### config.mk
export PLATFORM = asap7
export DESIGN_NAME = dca_matrix_row_buffer
export DESIGN_NICKNAME = d
export VERILOG_FILES = /design/src/rtl/dca_matrix_row_buffer.sv
export SDC_FILE = /design/constraint.sdc
export NUM_CORES = 1
export LEC_CHECK = 0
export BUFFER_PORTS_ARGS = -buffer_cell BUFx2_ASAP7_75t_R
export CORE_MARGIN = 1
export CORE_UTILIZATION = 45
export CORNER = TC
export DETAILED_ROUTE_END_ITERATION = 8
export RECOVER_POWER = 50
export SETUP_SLACK_MARGIN = 5.0
export SYNTH_ARGS = -nofsm -noshare
export SYNTH_HDL_FRONTEND = slang
export SYNTH_SLANG_ARGS = --single-unit
### constraint.sdc
# times in ps, capacitances in fF
create_clock -name clk -period 325 [get_ports clk]
set_input_delay 16.25 -clock clk [delete_from_list [all_inputs] [get_ports clk]]
set_output_delay 16.25 -clock clk [all_outputs]
set_load 2 [all_outputs]
### src/rtl/dca_matrix_row_buffer.sv
// Ping-pong row buffer between the LSU load stream and a row consumer.
// Two banks alternate: one fills from the load side while the other drains to the consumer.
module dca_matrix_row_buffer #(
    parameter int BW_ROW  = 128,
    parameter int NUM_ROW = 4
) (
    input  logic              clk,
    input  logic              rstnn,
    input  logic              clear,
    input  logic              enable,
    input  logic              load_row_wvalid,
    input  logic              load_row_wlast,
    input  logic [BW_ROW-1:0] load_row_wdata,
    output logic              load_row_wready,
    output logic              store_row_rvalid,
    output logic              store_row_rlast,
    output logic [BW_ROW-1:0] store_row_rdata,
    input  logic              store_row_rready,
    output logic [1:0]        num_full_bank,
    output logic              err_nolast,
    output logic              busy
);

    localparam int RW = (NUM_ROW > 1) ? $clog2(NUM_ROW) : 1;
    localparam int CW = $clog2(NUM_ROW + 1);

    typedef enum logic [1:0] {
        BANK_EMPTY = 2'd0,
        BANK_FILL  = 2'd1,
        BANK_FULL  = 2'd2
    } bank_state_e;

    bank_state_e       bank_q   [2];
    bank_state_e       bank_d   [2];
    logic [CW-1:0]     rowcnt_q [2];
    logic [CW-1:0]     rowcnt_d [2];
    logic              wbank_q, wbank_d;
    logic              rbank_q, rbank_d;
    logic [RW-1:0]     wcnt_q, wcnt_d;
    logic [RW-1:0]     rcnt_q, rcnt_d;
    logic              err_q, err_d;
    logic [BW_ROW-1:0] mem_q [2][NUM_ROW];

    logic          wr_acc;
    logic          rd_acc;
    logic          wr_close;
    logic          wr_full_close;
    logic [CW-1:0] wcnt_inc;
    logic [CW-1:0] rcnt_inc;

    assign wcnt_inc      = CW'(wcnt_q) + CW'(1);
    assign rcnt_inc      = CW'(rcnt_q) + CW'(1);
    assign wr_full_close = (wcnt_inc == CW'(NUM_ROW));
    assign wr_close      = load_row_wlast | wr_full_close;

    // wready is forced low while rstnn is asserted even though the bank state already reads EMPTY.
    assign load_row_wready  = rstnn & enable & ~clear & (bank_q[wbank_q] != BANK_FULL);
    assign store_row_rvalid = rstnn & enable & (bank_q[rbank_q] == BANK_FULL);
    assign store_row_rlast  = store_row_rvalid & (rcnt_inc == rowcnt_q[rbank_q]);
    assign store_row_rdata  = mem_q[rbank_q][rcnt_q];

    assign wr_acc = load_row_wvalid & load_row_wready;
    assign rd_acc = store_row_rvalid & store_row_rready;

    assign num_full_bank = {1'b0, bank_q[0] == BANK_FULL} + {1'b0, bank_q[1] == BANK_FULL};
    assign busy          = (bank_q[0] != BANK_EMPTY) | (bank_q[1] != BANK_EMPTY);
    assign err_nolast    = err_q;

    always_comb begin
        bank_d[0]   = bank_q[0];
        bank_d[1]   = bank_q[1];
        rowcnt_d[0] = rowcnt_q[0];
        rowcnt_d[1] = rowcnt_q[1];
        wbank_d     = wbank_q;
        rbank_d     = rbank_q;
        wcnt_d      = wcnt_q;
        rcnt_d      = rcnt_q;
        err_d       = err_q;

        // Flush acts independently of enable and overrides any accept in the same cycle.
        if (clear) begin
            bank_d[0]   = BANK_EMPTY;
            bank_d[1]   = BANK_EMPTY;
            rowcnt_d[0] = '0;
            rowcnt_d[1] = '0;
            wbank_d     = 1'b0;
            rbank_d     = 1'b0;
            wcnt_d      = '0;
            rcnt_d      = '0;
            err_d       = 1'b0;
        end else begin
            if (wr_acc) begin
                if (wr_close) begin
                    bank_d[wbank_q]   = BANK_FULL;
                    rowcnt_d[wbank_q] = wcnt_inc;
                    wcnt_d            = '0;
                    wbank_d           = ~wbank_q;
                    if (wr_full_close && !load_row_wlast) begin
                        err_d = 1'b1;
                    end
                end else begin
                    wcnt_d = wcnt_q + RW'(1);
                    if (bank_q[wbank_q] == BANK_EMPTY) begin
                        bank_d[wbank_q] = BANK_FILL;
                    end
                end
            end
            // A writable bank is never FULL and a readable one always is, so these never collide.
            if (rd_acc) begin
                if (store_row_rlast) begin
                    rcnt_d          = '0;
                    bank_d[rbank_q] = BANK_EMPTY;
                    rbank_d         = ~rbank_q;
                end else begin
                    rcnt_d = rcnt_q + RW'(1);
                end
            end
        end
    end

    always_ff @(posedge clk or negedge rstnn) begin
        if (!rstnn) begin
            bank_q[0]   <= BANK_EMPTY;
            bank_q[1]   <= BANK_EMPTY;
            rowcnt_q[0] <= '0;
            rowcnt_q[1] <= '0;
            wbank_q     <= 1'b0;
            rbank_q     <= 1'b0;
            wcnt_q      <= '0;
            rcnt_q      <= '0;
            err_q       <= 1'b0;
        end else begin
            bank_q[0]   <= bank_d[0];
            bank_q[1]   <= bank_d[1];
            rowcnt_q[0] <= rowcnt_d[0];
            rowcnt_q[1] <= rowcnt_d[1];
            wbank_q     <= wbank_d;
            rbank_q     <= rbank_d;
            wcnt_q      <= wcnt_d;
            rcnt_q      <= rcnt_d;
            err_q       <= err_d;
        end
    end

    // Row storage carries no reset; only the bank state qualifies its contents.
    always_ff @(posedge clk) begin
        if (wr_acc) begin
            mem_q[wbank_q][wcnt_q] <= load_row_wdata;
        end
    end

endmodule

==> results.cfg, run 1 <==
[die]
rows = 146
die_x_um = 41.68
coreArea_um2 = 1562
die_area_um2 = 1737
die_y_um = 41.68
io_pins = 270
start_util = 0.4535

[cells_and_area]
design_area_um2 = 833.9
nets = 6501
finalNonFillerCells = 6775
drive_gt1_frac = 0.4236
area_growth_pct = 17.67
antenna_cells = 0

[timing]
clock_skew_ps = 11.06
setup_ws_ps = -102.3
period_needed_ps = 427.3
timing_hold_violations_final = 0
tightest_slew_ps = 204.2
maxSlewViolCount = 0
fmax_mhz = 2341
finalCritPeriodShare = 1.315
relSlewSlack = 0.3620
setup_viol = 765
hold_slack_ps = 10.30
rsz0062_at_grt = yes

[route]
detail_route.wl_per_cell_um = 2.515
first_pass_iters = 5
drc = 0
detail-route-antenna-nets = 0
drt_iter0_markers = 1081
vias_per_cell = 7.384
vias = 50020
wirelength_mm = 17.04

[setup_path]
worstPathArrival_ps = 411
cp-start-kind = register
worstSetupPathType = register to output pin
cp_cell_sequence = BUFx6f -> BUFx12f -> BUFx24 -> NAND2x1 -> OA211x2 -> OR3x1 -> OA21x2 -> BUFx2
r2r-start = bank_q[0]$_DFF_PN0_
critPathLaunch = rcnt_q[0]$_DFFE_PN0P_
crit_slowest_cell = DFFASRHQNx1
crit_fanout = 43
slowest_delay_ps = 64
required_ps = 309
critPathCaptureType = output pin

[clock_tree]
clk_latency_ps = 110
cts_sinks = 1041
clock_path_buffers = 3
htreeDepth = 2
cts.clk_slew.worst_paths_ps = 19
cts_tree = done
cts_root_buf = BUFx8
cts_made_buffers = 57

[placed_design]
io_buffers = 269
placedInstanceArea_um2 = 720.8
place_congestion = 0.5461
dp.cells = 5868
hpwlAfterDp_mm = 9.621

[global_route]
grt.total_usage = 0.1090
grt_pass1_wl_mm = 24.62
grt_pass1_vias = 44630
grt_start_max_net_pins = 65
grt_overflow_total = 0

[synth]
yosysWarnings = 1
postSynthCellCount = 5420
avgSynthCellArea_um2 = 0.1307
synth_largest_area_cell = DFFHQNx1
yosysSeqAreaShare = 0.4305
synth-seq-cells = 1041
synth.most_common_cell = NOR2x1
synthTopCellsByCount = NOR2x1, DFFHQNx1, AO21x2
synthFlopType = DFFHQNx1
netlist.area_leader.share = 0.4214
async_flop_share = 0.01633
yosys-top-cells-area = DFFHQNx1, NOR2x1, AO21x2
synth_cell_types = 34
syn_area_um2 = 708.6

[power_and_ir_drop]
powerDensity_nw_per_um2 = 10680
leakage_uw = 0.9283
peakVddDrop_uv = 5609

[worst_hold_path]
min-delay-path-class = input pin to register
hold_path_startpoint = load_row_wdata[26]

[status]
outcome = finished with violations
violations = negative setup slack

[flow_run]
maxCapViolCount = 0
metal layers:
metal	up-vias	wire length [um]	track usage
M2	27680	7297	0.2756
M6	0	1	0
M5	2	301	0.01394
M7	-	0	0
M1	19720	-	-
M4	284	1308	0.01782
M3	2339	8130	0.2218
worst paths after layout:
kind / endpoint / slack, ps / cells after the start
worst max-delay path: store_row_rdata[15] / -102 / 8
worst min-delay path: mem_q[0][26]$_DFFE_PP_ / 10 / 6
worst max register to register: mem_q[1][308]$_DFFE_PP_ / -30 / 8
worst min register to register: mem_q[0][87]$_DFFE_PP_ / 65 / 2
max in group asynchronous: rcnt_q[1]$_DFFE_PN0P_ / 273 / 7
min in group asynchronous: rbank_q$_DFFE_PN0P_ / 19 / 7
critical path, delay by kind of cell (launching register included):
| family | cells | cell delay [ps] |
|---|---|---|
| AOI/OAI and AO/OA | 2 | 59 |
| and+or+nand+nor | 2 | 47 |
| DFF | 1 | 64 |
| buffers and inverters | 4 | 98 |
state kept, by name (all words and copies together), names as in the netlist:
register,flops
mem_q,1024
rowcnt_q,6
bank_q,4
rcnt_q,2
wcnt_q,2
err_nolast,1
rbank_q,1
wbank_q,1
cell families after synthesis:
family / synth area share
other: 0.00006172
xor gates and xnor gates: 0.001132
buffers and inverters: 0.09415
DFF: 0.4305
and+or+nand+nor: 0.2117
AOI/OAI and AO/OA: 0.2625
power by group:
group	switching, uW	internal (uW)
clock network	1350	1440
logic	638	1110
registers	200	4160
stage by stage:
step | total power (uW) | setup TNS (ps) | setup slack [ps] | util
2_1_floorplan | 5596 | 0 | 27.99 | -
3_3_place_gp | 5952 | -353.4 | -13.12 | 0.4613
3_5_place_dp | 5952 | -594.4 | -19.87 | 0.4613
4_1_cts | 8847 | -12450 | -103.6 | 0.5205
5_1_grt | 9121 | -28838 | -127.7 | 0.5337
6_report | 8901 | -18999 | -102.3 | 0.5337
cells in the final DEF (no fill, tap or decap), types with 104 or more instances in the layout:
cell type  count
OA21x2       135
BUFx12f      112
BUFx6f       158
OAI21x1      131
OA211x2      388
AO21x1       547
DFFHQNx1    1024
NAND2x1      371
INVx1        400
BUFx3        104
BUFx2        864
OR3x1        135
NOR2x1      1024
OR2x2        128
AO21x2       610
area by class of cell:
class	instances	area [um^2]
Clock buffer	94	22.64
Clock inverter	8	0.9914
Fill cell	8044	728.6
Inverter	405	18.11
Multi-Input combinational cell	3538	338.4
Sequential cell	1041	305.0
Tap cell	366	10.67
Tie cell	17	0.7436
Timing Repair Buffer	1305	137.1
Timing Repair inverter	1	0.1895
what timing repair did:
item                       in CTS  in global routing
setup buffers                  15                 28
pin swaps                      17                 66
hold buffers                  662                  0
gates resized for setup       276                325
gates cloned                   53                 48
hold endpoints to repair     1058                  0
setup endpoints to repair     256                765
No activity file was read; power rests on OpenSTA's default activity.
==> run 2, diff against run 1 <==
CELL_PAD_IN_SITES_DETAIL_PLACEMENT = 0   (was unset)
CELL_PAD_IN_SITES_GLOBAL_PLACEMENT = 1   (was unset)
GPL_TIMING_DRIVEN = 0   (was unset)
PLACE_DENSITY_LB_ADDON = 0.1   (was unset)
==> results.cfg, run 2 (synthesis results as in run 1) <==
[status]
outcome = finished with violations
violations = negative setup slack

[placed_design]
hpwlAfterDp_mm = 12.61
place_congestion = 0.5757
io_buffers = 269
pre_cts_slack_ps = -70.94

[die]
die_x_um = 41.68
coreArea_um2 = 1562
die_area_um2 = 1737
io_pins = 270
start_util = 0.4535
rows = 146
die_y_um = 41.68

[global_route]
grt_start_max_net_pins = 24
grt.total_usage = 0.1277
grt_pass1_vias = 45350
grt_overflow_total = 0
grt_pass1_wl_mm = 27.40

[cells_and_area]
nets = 6602
reg.largest.list = mem_q (1024), rowcnt_q (6), bank_q (4)
final_common_cell = DFFHQNx1
antenna_cells = 0
mostFrequentLayoutCells = DFFHQNx1, NOR2x1, BUFx2, AO21x2, AO21x1
largest_reg_flops = 1024
final.fill_count = 8447
area_growth_pct = 19.58
regMostFlops = mem_q
drive_gt1_frac = 0.4339

[setup_path]
crit_slowest_cell = DFFASRHQNx1
critPathLaunch = rcnt_q[0]$_DFFE_PN0P_
critPathCaptureType = output pin
crit_fanout = 10
path_buf_inv = 5
cp-start-kind = register
worstSetupPathType = register to output pin
slowest_delay_ps = 60
worstSetupPathDepth = 9
r2r-end = mem_q[0][13]$_DFFE_PP_
worstPathArrival_ps = 408
r2r-start = bank_q[2]$_DFF_PN0_
cpMostUsedCell = BUFx12f
cp_cell_sequence = BUFx6f -> BUFx12f -> BUFx12f -> BUFx12f -> NAND2x1 -> OA211x2 -> AO21x1 -> OA21x2 -> BUFx2
rrSetupSlack_ps = -40
crit_path_end = store_row_rdata[116]
reg2regPathDepth = 12
required_ps = 309
critPathTopFamily = buffers and inverters

[timing]
finalCritPeriodShare = 1.306
setup_ws_ps = -99.42
setup_viol = 1115
relSlewSlack = 0.6571
timing_hold_violations_final = 0
tightest_slew_ps = 109.7
period_needed_ps = 424.4
maxSlewViolCount = 0
fmax_mhz = 2356
clock_skew_ps = 14.08
fin_tns_setup_ps = -32399
rsz0062_at_grt = yes

[clock_tree]
cts_made_buffers = 58
cts.clk_slew.worst_paths_ps = 19
clock_path_buffers = 3
clk_latency_ps = 114
cts_sinks = 1041
htreeDepth = 2
cts_root_buf = BUFx8
cts_tree = done

[power_and_ir_drop]
finalPower_uw = 9220
leakage_uw = 0.9564
p_clk_frac = 0.336
netSwitchingPower_uw = 2239
power_frac_seq = 0.472
powerDensity_nw_per_um2 = 10880
peakVddDrop_uv = 5017
switching_share = 0.2429
p_int_uw = 6979
combPwrFrac = 0.191

[route]
detail_route.wl_per_cell_um = 2.797
vias = 51380
first_pass_iters = 4
drt_iter0_markers = 1060
vias_per_cell = 7.467
wirelength_mm = 19.24
drc = 0
detail-route-antenna-nets = 0

[worst_hold_path]
hold_path_startpoint = load_row_wdata[4]
min-delay-path-class = input pin to register

[flow_run]
maxCapViolCount = 0
[run 2: cell count changes in the layout (fill, tap and decap cells not counted), sizes merged]
cell and change:
INV +4, BUF +103, CKINVDC -1
[run 2: tightest hold or removal path, cell delays in order]
cell	delay, ps
BUFx2	16
BUFx2	19
BUFx2	19
BUFx2	18
BUFx2	25
AO21x1	24
[run 2: metrics by stage]
stage / hold WS, ps / cells / instance area (um^2) / utilization
after floorplan: -4.913 / 5436 / 709.3 / -
after global placement: 31.51 / 6071 / 739.6 / 0.4734
after detailed placement: 31.49 / 6071 / 739.6 / 0.4734
after CTS: 0.03145 / 6846 / 834.1 / 0.5339
after global routing: 1.359 / 6881 / 847.4 / 0.5424
final: 8.522 / 6881 / 847.4 / 0.5424
[run 2: repair_timing]
| item | 4_1_cts | 5_1_grt |
|---|---|---|
| endpoints found under the setup margin | 1073 | 1106 |
| gates resized for setup | 549 | 198 |
| hold buffers | 648 | 0 |
| pin swaps | 11 | 27 |
| endpoints found under the hold margin | 1058 | 0 |
| setup buffers | 5 | 24 |
| cloned | 14 | 11 |
[run 2: per-layer routing]
metal  GRT usage  up-vias  wire length [um]  part of all wire
M2        0.3185    28800              8360              0.43
M4       0.02451      312              1357             0.071
M3        0.2586     2343              9140              0.47
M7             0        -                 0                 0
M6             0        0                 0                 0
M1             -    19930                 -                 -
M5       0.01895        2               384             0.020
[run 2: final cells by class]
type                       instances  area, um^2  area share
timing repair buffer             971       81.63     0.09633
multi-input combinational       3538       338.7      0.3996
tie                               17      0.7436   0.0008775
inverter                         405       17.85     0.02106
clock buffer                      96       26.05     0.03075
buffer                           435       65.80     0.07765
clock inverter                    12      0.9769    0.001153
sequential                      1041       305.0      0.3600
tap                              366       10.67     0.01259
[run 2: how the worst min path moves through the flow]
stage | to | slack [ps] | cells after the start
floorplan | bank_q[0]$_DFF_PN0_ | -5 | 0
global placement | rcnt_q[1]$_DFFE_PN0P_ | 32 | 1
detailed placement | rcnt_q[1]$_DFFE_PN0P_ | 31 | 1
CTS | mem_q[1][509]$_DFFE_PP_ | 0.03 | 6
global route | mem_q[1][260]$_DFFE_PP_ | 1 | 6
finish | mem_q[0][260]$_DFFE_PP_ | 9 | 6
[run 2: power groups by stage]
stage	Sequential, uW	Clock, uW	Combinational (uW)
2_1_floorplan	4470	0	1130
3_3_place_gp	4480	0	1490
3_5_place_dp	4480	0	1490
4_1_cts	4360	3120	1700
5_1_grt	4360	3230	1840
6_report	4350	3100	1770
==> run 3, diff against run 2 <==
GPL_TIMING_DRIVEN = unset   (was 0)
==> results.cfg, run 3 (synthesis results as in run 1) <==
[die]
rows = 146
coreArea_um2 = 1562
die_x_um = 41.68
io_pins = 270
die_area_um2 = 1737
die_y_um = 41.68
start_util = 0.4535

[power_and_ir_drop]
p_int_uw = 6800
peakVddDrop_uv = 5238
p_clk_frac = 0.324
power_frac_seq = 0.484
finalPower_uw = 8994
powerDensity_nw_per_um2 = 10970
combPwrFrac = 0.192
leakage_uw = 0.8881
netSwitchingPower_uw = 2193
switching_share = 0.2438

[clock_tree]
clk_latency_ps = 111
cts_root_buf = BUFx8
cts_tree = done
cts_made_buffers = 58
cts_sinks = 1041
clock_path_buffers = 3
cts.clk_slew.worst_paths_ps = 18
htreeDepth = 2

[route]
detail_route.wl_per_cell_um = 2.438
drc = 0
first_pass_iters = 4
vias = 48740
vias_per_cell = 7.259
wirelength_mm = 16.37
drt_iter0_markers = 1060
detail-route-antenna-nets = 0

[placed_design]
place_congestion = 0.5450
io_buffers = 269
placedInstanceArea_um2 = 721.9
hpwlAfterDp_mm = 9.662

[status]
violations = negative setup slack
outcome = finished with violations

[global_route]
grt_pass1_vias = 43730
grt_overflow_total = 0
grt_start_max_net_pins = 75
grt_pass1_wl_mm = 23.90
grt.total_usage = 0.1055

[timing]
clock_skew_ps = 11.83
finalCritPeriodShare = 1.319
period_needed_ps = 428.6
fmax_mhz = 2333
setup_viol = 817
rsz0062_at_grt = yes
tightest_slew_ps = 224.8
hold_slack_ps = 11.32
timing_hold_violations_final = 0
maxSlewViolCount = 0
relSlewSlack = 0.2974
setup_ws_ps = -103.6

[setup_path]
critPathCaptureType = output pin
crit_fanout = 5
worstPathArrival_ps = 412
required_ps = 309
cp-start-kind = register
worstSetupPathType = register to output pin

[cells_and_area]
drive_gt1_frac = 0.4152
design_area_um2 = 819.9
regMostFlops = mem_q
mostFrequentLayoutCells = NOR2x1, DFFHQNx1, BUFx2, AO21x2, AO21x1
antenna_cells = 0
reg.largest.list = mem_q (1024), rowcnt_q (6), bank_q (4)
final.fill_count = 8285
area_growth_pct = 15.70
nets = 6437
final_common_cell = NOR2x1
largest_reg_flops = 1024

[flow_run]
maxCapViolCount = 0

[worst_hold_path]
min-delay-path-class = input pin to register
[run 3: cell types whose count changed in the layout (fill, tap and decap cells not counted), moves of 15 or more]
cell	before	now
BUFx12f	160	45
BUFx3	158	105
BUFx2	915	868
BUFx6f	129	170
BUFx4f	54	30
BUFx16f	59	74
[run 3: final timing paths]
check,start,to,slack [ps],cells after the start
hold / removal,load_row_wdata[33],mem_q[1][33]$_DFFE_PP_,11,6
setup reg to reg,bank_q[1]$_DFF_PN0_,mem_q[1][262]$_DFFE_PP_,-48,7
hold reg to reg,mem_q[0][58]$_DFFE_PP_,mem_q[0][58]$_DFFE_PP_,65,2
max in group asynchronous,rstnn,wbank_q$_DFFE_PN0P_,273,7
setup / recovery,rbank_q$_DFFE_PN0P_,store_row_rlast,-104,8
min in group asynchronous,rstnn,rbank_q$_DFFE_PN0P_,17,7
[run 3: cell type report]
| type | count | area (um^2) | area share |
|---|---|---|---|
| multi-input cells | 3538 | 337.2 | 0.4113 |
| flip-flops and latches | 1041 | 305.0 | 0.3721 |
| repair buffers | 1240 | 122.9 | 0.1499 |
| clock buffers | 99 | 24.30 | 0.02964 |
| inverters | 405 | 18.06 | 0.02203 |
| well taps | 366 | 10.67 | 0.01302 |
| clock inverters | 8 | 0.8894 | 0.001085 |
| tie cells | 17 | 0.7436 | 0.0009069 |
| repair inverters | 1 | 0.08748 | 0.0001067 |
[run 3: what timing repair did]
item                       in CTS  in global routing
gates resized for setup       110                224
hold endpoints to repair     1058                  0
cloned                          7                 39
setup endpoints to repair     175                657
hold buffers                  654                  0
pin swaps                      35                134
setup buffers                   9                 35
[run 3: power groups by stage]
stage	combinational (uW)	clock, uW	sequential (uW)
5_1_grt	1800	3060	4360
4_1_cts	1640	2960	4360
3_3_place_gp	1470	0	4490
3_5_place_dp	1470	0	4480
2_1_floorplan	1130	0	4470
6_report	1720	2910	4360
[run 3: stage by stage]
stage	TNS [ps]	cells	setup WS, ps	util
CTS	-12304	6641	-108.1	0.5133
global route	-34945	6715	-121.2	0.5247
detailed placement	0	5864	7.397	0.4620
floorplan	0	5436	27.99	-
finish	-21837	6715	-103.6	0.5247
global placement	0	5864	9.992	0.4620
[run 3: critical path, stage by stage, from the launching register on]
cell	delay [ps]
DFFASRHQNx1	73
BUFx3	27
BUFx2	27
AND2x2	25
AO21x1	23
XNOR2x2	30
AND4x2	42
AND2x2	29
BUFx2	23
[run 3: per-layer routing]
layer,routed length (um),global-route usage,share of wire,up-vias
M7,0,0,0,-
M6,0,0,0,0
M2,7258,0.2634,0.44,27100
M5,286,0.01421,0.017,2
M1,-,-,-,19600
M3,7866,0.2186,0.48,1783
M4,960,0.01511,0.059,261
